--- src/rtl/etc_pkg.sv ---
// Shared op codes, FSM state and tile types for the extended tensor core front end.
// Pure declarations; no timing or flow-control behaviour lives here.
// Users import etc_pkg::* and size their own ports from ETC_W or a local W.
package etc_pkg;

    localparam int ETC_W = 16;

    localparam logic [4:0] OP_MULPLUS  = 5'b00000;
    localparam logic [4:0] OP_PLUSPLUS = 5'b00001;
    localparam logic [4:0] OP_MULMIN   = 5'b01000;
    localparam logic [4:0] OP_PLUSMIN  = 5'b01001;
    localparam logic [4:0] OP_MULMAX   = 5'b10000;
    localparam logic [4:0] OP_PLUSMAX  = 5'b10001;
    localparam logic [4:0] OP_L2D      = 5'b00010;
    localparam logic [4:0] OP_MINMAX   = 5'b01011;
    localparam logic [4:0] OP_MAXMIN   = 5'b10100;
    localparam logic [4:0] OP_ORAND    = 5'b11101;

    typedef enum logic [1:0] {LOAD, ISSUE, DRAIN} state_t;

    typedef logic [3:0][ETC_W-1:0] row_t;
    typedef row_t [3:0]            tile_t;

    function automatic logic is_legal_op(input logic [4:0] op);
        case (op)
            OP_MULPLUS, OP_PLUSPLUS, OP_MULMIN, OP_PLUSMIN, OP_MULMAX,
            OP_PLUSMAX, OP_L2D, OP_MINMAX, OP_MAXMIN, OP_ORAND: is_legal_op = 1'b1;
            default:                                            is_legal_op = 1'b0;
        endcase
    endfunction

endpackage

--- src/rtl/etc_tile_assembler.sv ---
// Collects 8 operand rows (A rows 0-3, then B rows 0-3) and latches the op on beat 0.
// Latency: a row is visible on tileA/tileB the cycle after its beat is accepted.
// Backpressure: none of its own; the parent gates beatEn with its ready.
module etc_tile_assembler
    import etc_pkg::*;
#(
    parameter int W = ETC_W
) (
    input  logic                   clk,
    input  logic                   rst_n,
    input  logic                   beatEn,
    input  logic [3:0][W-1:0]      rowIn,
    input  logic [4:0]             opIn,
    output logic [3:0][3:0][W-1:0] tileA,
    output logic [3:0][3:0][W-1:0] tileB,
    output logic [4:0]             opOut,
    output logic [2:0]             beat,
    output logic                   done
);

    logic [7:0][3:0][W-1:0] rowBuf;

    assign tileA = rowBuf[3:0];
    assign tileB = rowBuf[7:4];
    assign done  = beatEn && (beat == 3'd7);

    always_ff @(posedge clk) begin
        if (!rst_n) begin
            rowBuf <= '0;
            beat   <= '0;
            opOut  <= '0;
        end else if (beatEn) begin
            rowBuf[beat] <= rowIn;
            beat         <= beat + 3'd1;
            if (beat == 3'd0) opOut <= opIn;
        end
    end

endmodule

--- src/rtl/etc_tile_issuer.sv ---
// Loads an A/B tile, holds it on the core for CORE_LAT cycles, then drains the 4-row result.
// Latency: result row 0 valid CORE_LAT cycles after the last operand beat. Optional ETC_ISSUER_PERF_EN adds counters.
// Backpressure: in_ready only in LOAD; out_row/out_valid hold while out_ready is low.
module etc_tile_issuer
    import etc_pkg::*;
#(
    parameter int W        = ETC_W,
    parameter int CORE_LAT = 3
) (
    input  logic                   clk,
    input  logic                   rst_n,
    input  logic                   in_valid,
    output logic                   in_ready,
    input  logic [3:0][W-1:0]      in_row,
    input  logic [4:0]             in_op,
    output logic [4:0]             core_op,
    output logic [3:0][3:0][W-1:0] core_inA,
    output logic [3:0][3:0][W-1:0] core_inB,
    input  logic [3:0][3:0][W-1:0] core_out,
    output logic                   out_valid,
    input  logic                   out_ready,
    output logic [3:0][W-1:0]      out_row,
    output logic                   out_last,
    output logic                   op_err
`ifdef ETC_ISSUER_PERF_EN
    ,
    output logic [31:0]            perf_tiles,
    output logic [31:0]            perf_stall
`endif
);

    localparam logic [3:0] LAST_WAIT = 4'(CORE_LAT - 1);

    state_t                 state;
    logic [3:0]             waitCnt;
    logic [1:0]             rowIdx;
    logic [3:0][3:0][W-1:0] resBuf;
    logic [2:0]             beat;
    logic                   accept;
    logic                   tileDone;

    assign accept = in_valid && in_ready;

    // The operand buffer drives the core directly; it only changes on accepted beats, so it is frozen outside LOAD.
    etc_tile_assembler #(.W(W)) u_assembler (
        .clk    (clk),
        .rst_n  (rst_n),
        .beatEn (accept),
        .rowIn  (in_row),
        .opIn   (in_op),
        .tileA  (core_inA),
        .tileB  (core_inB),
        .opOut  (core_op),
        .beat   (beat),
        .done   (tileDone)
    );

    always_ff @(posedge clk) begin
        if (!rst_n) begin
            state     <= LOAD;
            waitCnt   <= '0;
            rowIdx    <= '0;
            resBuf    <= '0;
            in_ready  <= 1'b0;
            out_valid <= 1'b0;
            out_last  <= 1'b0;
            out_row   <= '0;
            op_err    <= 1'b0;
        end else begin
            op_err <= accept && (beat == 3'd0) && !is_legal_op(in_op);
            case (state)
                LOAD: begin
                    in_ready <= !tileDone;
                    if (tileDone) begin
                        state   <= ISSUE;
                        waitCnt <= '0;
                    end
                end
                ISSUE: begin
                    if (waitCnt == LAST_WAIT) begin
                        resBuf    <= core_out;
                        out_row   <= core_out[0];
                        out_valid <= 1'b1;
                        out_last  <= 1'b0;
                        rowIdx    <= '0;
                        state     <= DRAIN;
                    end else begin
                        waitCnt <= waitCnt + 4'd1;
                    end
                end
                DRAIN: begin
                    if (out_ready) begin
                        if (rowIdx == 2'd3) begin
                            out_valid <= 1'b0;
                            out_last  <= 1'b0;
                            in_ready  <= 1'b1;
                            state     <= LOAD;
                        end else begin
                            rowIdx   <= rowIdx + 2'd1;
                            out_row  <= resBuf[rowIdx + 2'd1];
                            out_last <= (rowIdx == 2'd2);
                        end
                    end
                end
                default: state <= LOAD;
            endcase
        end
    end

`ifdef ETC_ISSUER_PERF_EN
    always_ff @(posedge clk) begin
        if (!rst_n) begin
            perf_tiles <= '0;
            perf_stall <= '0;
        end else if (state == DRAIN) begin
            if (out_valid && out_ready && (rowIdx == 2'd3)) perf_tiles <= perf_tiles + 32'd1;
            if (out_valid && !out_ready)                     perf_stall <= perf_stall + 32'd1;
        end
    end
`endif

endmodule
--- config.mk ---
export PLATFORM = ihp-sg13g2
export DESIGN_NAME = etc_tile_issuer
export DESIGN_NICKNAME = d
export VERILOG_FILES = /design/src/rtl/etc_pkg.sv /design/src/rtl/etc_tile_assembler.sv /design/src/rtl/etc_tile_issuer.sv
export SDC_FILE = /design/constraint.sdc
export NUM_CORES = 2
export LEC_CHECK = 0
export BUFFER_PORTS_ARGS = -buffer_cell sg13g2_buf_2
export CORE_MARGIN = 20
export CORE_UTILIZATION = 51
export DETAILED_ROUTE_END_ITERATION = 10
export GPL_TIMING_DRIVEN = 0
export PLACE_DENSITY = 0.88
export REMOVE_ABC_BUFFERS = 1
export SYNTH_ARGS = -nofsm -noshare
export SYNTH_HDL_FRONTEND = slang
export SYNTH_HIERARCHICAL = 1
export SYNTH_SLANG_ARGS = --single-unit
--- constraint.sdc ---
create_clock -name clk -period 1.75 [get_ports clk]
set_clock_uncertainty 0.2 [all_clocks]
set_input_delay 0.35 -clock clk [delete_from_list [all_inputs] [get_ports clk]]
set_output_delay 0.35 -clock clk [all_outputs]
set_load 0.005 [all_outputs]
==> impl_results.md <==
* Outcome: finished with violations
* Failing checks: fanout limit, setup timing
* Data arrival, critical path at between 1500 and 2000 ps
* Leading area contributor after synthesis: dfrbpq_1
* Max Freq at around 550 MHz
* Initial antenna violation count at 0
* Synth top area cells: dfrbpq_1 57%, mux2_1 11%, nand2_1 6.5%, and2_1 5.6%, a21oi_1 4.1%
* Reg area at roughly 42000 µm²
* Synth warnings at 4
* Max Cap Violations at 0
* Post-route ant nets at 0
* Worst setup SP type: register
* Xor/xnor share of the synthesized area at less than 1%
* Dpl cell area at roughly 86000 µm²
* Synthesized area at 73100 µm²
* Hold_sp: u_assembler/tileB[225]
* Share of post-route cells with drive strength above 1 at 22.1%
* Initial Util at 51.7%
* Total track usage at ~18%
* Drt first pass iters at 5
* Die W at 419 µm
* Post-synthesis simple-gate area fraction at approximately 16%
* Vias in the first global route at 37700
* GP Congestion at approximately 0.67
* Worst min path class: register to register
* Slew @ Worst Pin at about 400 ps
* DR iter-0 viols at a little under 5000
* Worst setup path end: resBuf[245]
* Worst Path Max Fanout at 8
* P per Cell Area at roughly 460 nW/µm²
* Fillers at about 5500
* Minimum clock period after layout at approximately 1800 ps
* Num tapcells at 0
* Post-synthesis sequential area ratio at 57.1%
* CTS tree: built
* Most common cell in the netlist: dfrbpq_1
* Largest net degree at the start of global routing at 17
* PnR worst setup slack at -68.0 ps
* Synth top area share at a little under three fifths
* Row count at 99
* CP required at 1740 ps
* Clock Sinks at approximately 850
* Die height at 419 µm
* Port bufs at about 900
* Fin. Hold Viols at 0
* Worst setup path start: waitCnt[1]
* Worst vdd ir at ~12 mV
* Synth-to-Final Area Change at 34.5%
* H-tree Lvls at 4
* WL/cell at around 43 µm
* Max_slew headroom at 83.9%
* Min Hold Slack at between 80 and 90 ps
* Post-synthesis mux area share at 11.2%
* Multi-input gate area at between 20000 and 30000 µm²
* Clk root buf: buf_16
* Cell area after layout at between 90000 and 100000 µm²
* # setup viols final at 11
* Clock Tree Buf Depth at 3
* Metal3 routed WL at around 110 mm
* Mapped Cells at roughly 3800
* Compound-gate portion of the synthesized area at under 10%
* Drt drc at 0
* Metal4 WL at ~34 mm
* Crit Reg-Reg Endpoint: resBuf[245]
* Worst r2r src: waitCnt[1]
* Post-synth top cells: 852 x dfrbpq_1, 651 x nand2_1, 451 x and2_1, 451 x mux2_1, 327 x a21oi_1
* Clk slew on worst S/H paths at 30 ps
* First-pass GRT wire length at between 300 and 400 mm
* Total CTS buffers at around 120
* Ys flop type: dfrbpq_1
* Yosys reg bits at between 800 and 900
* Crit Path Class: register to register
* Crit path capture type: register
* R2r worst-path depth at 7
* Drt total wl at 261 mm
* Diodes inserted at 0
* Final Max Tran Viols at 0
* Worst skew pair latency at about 360 ps
* HPWL Detailed at between 150 and 200 mm
* WL Metal2 at ~120 mm
* Final Util at a little over two thirds
* Unrepaired setup endpoints after global routing: true
* Num ports at 914
* Die ar. at roughly 180000 µm²
* Total core area at approximately 140000 µm²
* Largest family of logic cells by synthesized area: simple AND/OR/NAND/NOR gates
* Crit share post-route at 104%
* Total gr overflow at 0
* Place WS at -1560 ps
* Pleak at 3610 nW
* Vias at approximately 41000
* Reg2reg setup slack at -70 ps
* Vias per inst at between 6 and 7
* Avg Cell Area, Syn at 19.4 µm²
* Distinct cells, synth at 31
* Nets@finish at approximately 6400
* Max-fanout violation count at 1
==> registers in the layout, summed over array words and instances (netlist names) <==
name and count:
out_last 1, op_err 1, out_row 64, state 2
u_assembler/opOut 5, out_valid 1, resBuf 256, u_assembler/beat 3
rowIdx 2, waitCnt 4, u_assembler/tileA 256, in_ready 1
u_assembler/tileB 256
==> cells in the final DEF (no fill, tap or decap), types with 3 or more instances in the layout <==
master         synthesis  routed
a21oi_1              327     326
a221oi_1              64      64
a22oi_1                5       5
and2_1               451     431
and2_2                 0      20
buf_1                104     277
buf_16                28     133
buf_2                163    1025
buf_4                 44      85
buf_8                 43      55
dfrbpq_1             852     844
dfrbpq_2               0       8
dlygate4sd3_1          0     261
inv_1                 72      70
inv_4                  0       3
mux2_1               451     451
nand2_1              651     651
nand2b_1              70      69
nand3_1              137     137
nand3b_1               3       3
nand4_1               71      71
nor2_1                13      12
nor2_2                 2       3
nor2b_2                4       4
nor4_1                 3       3
o21ai_1              202     202
tiehi                  2     852
==> critical path, stage by stage, from the launching register on <==
cell and delay, ps:
dfrbpq_2 190, nor2b_2 120, and4_2 300, buf_2 160, buf_1 180, buf_1 230, nand2_1 110, a21oi_1 170
==> metrics by stage <==
stage | TNS (ps) | instances | total power, mW
final | -263 | 6080 | 45.6
after global placement | -6942490 | 5156 | 28.1
after global routing | -715 | 6080 | 46.2
after detailed placement | -693710 | 5634 | 28.2
after CTS | -0.666 | 6048 | 45.0
after floorplan | -3107280 | 4243 | 27.3
==> where the power goes <==
part           internal (mW)  switching [mW]
Sequential              26.5          0.0533
Combinational          0.836            1.24
Clock                   10.7            6.23
==> layer usage <==
metal   up-vias  part of all wire (%)  track usage [%]
Metal5        -                   1.5            0.562
Metal4      264                    13             3.24
Metal3     3930                    41             26.5
Metal2    19500                    45             43.5
Metal1    17100                     -                -
==> worst min path at each step <==
stage / cells past startpoint / slack [ps] / endpoint
after floorplan: 2 / 70 / u_assembler/tileB[192]
after global placement: 2 / 80 / u_assembler/tileB[253]
after detailed placement: 2 / 80 / u_assembler/tileB[214]
after CTS: 4 / 30 / u_assembler/tileB[203]
after global routing: 4 / 50 / u_assembler/tileB[252]
final: 2 / 80 / u_assembler/tileB[225]
==> logic make-up after synthesis <==
family                    count (synthesis)
DFF                                     852
other                                     2
muxes                                   451
xor gates and xnor gates                  2
and+or+nand+nor                        1414
AOI/OAI and AO/OA                       600
buffers and inverters                   454
==> final cells by class <==
cell class              count  area share (%)
flip-flops and latches    852            42.4
multi-input cells        2467            26.3
repair buffers           1707            18.6
tie cells                 852            6.29
clock buffers             129            5.95
inverters                  72           0.409
clock inverters             1          0.0111
==> repair_timing <==
item	CTS	global route
pin swaps	14	21
hold buffers	261	0
setup buffers	30	33
resized for setup	306	159
hold endpoints to repair	288	0
setup endpoints to repair	838	514
No activity file was read; power rests on OpenSTA's default activity.
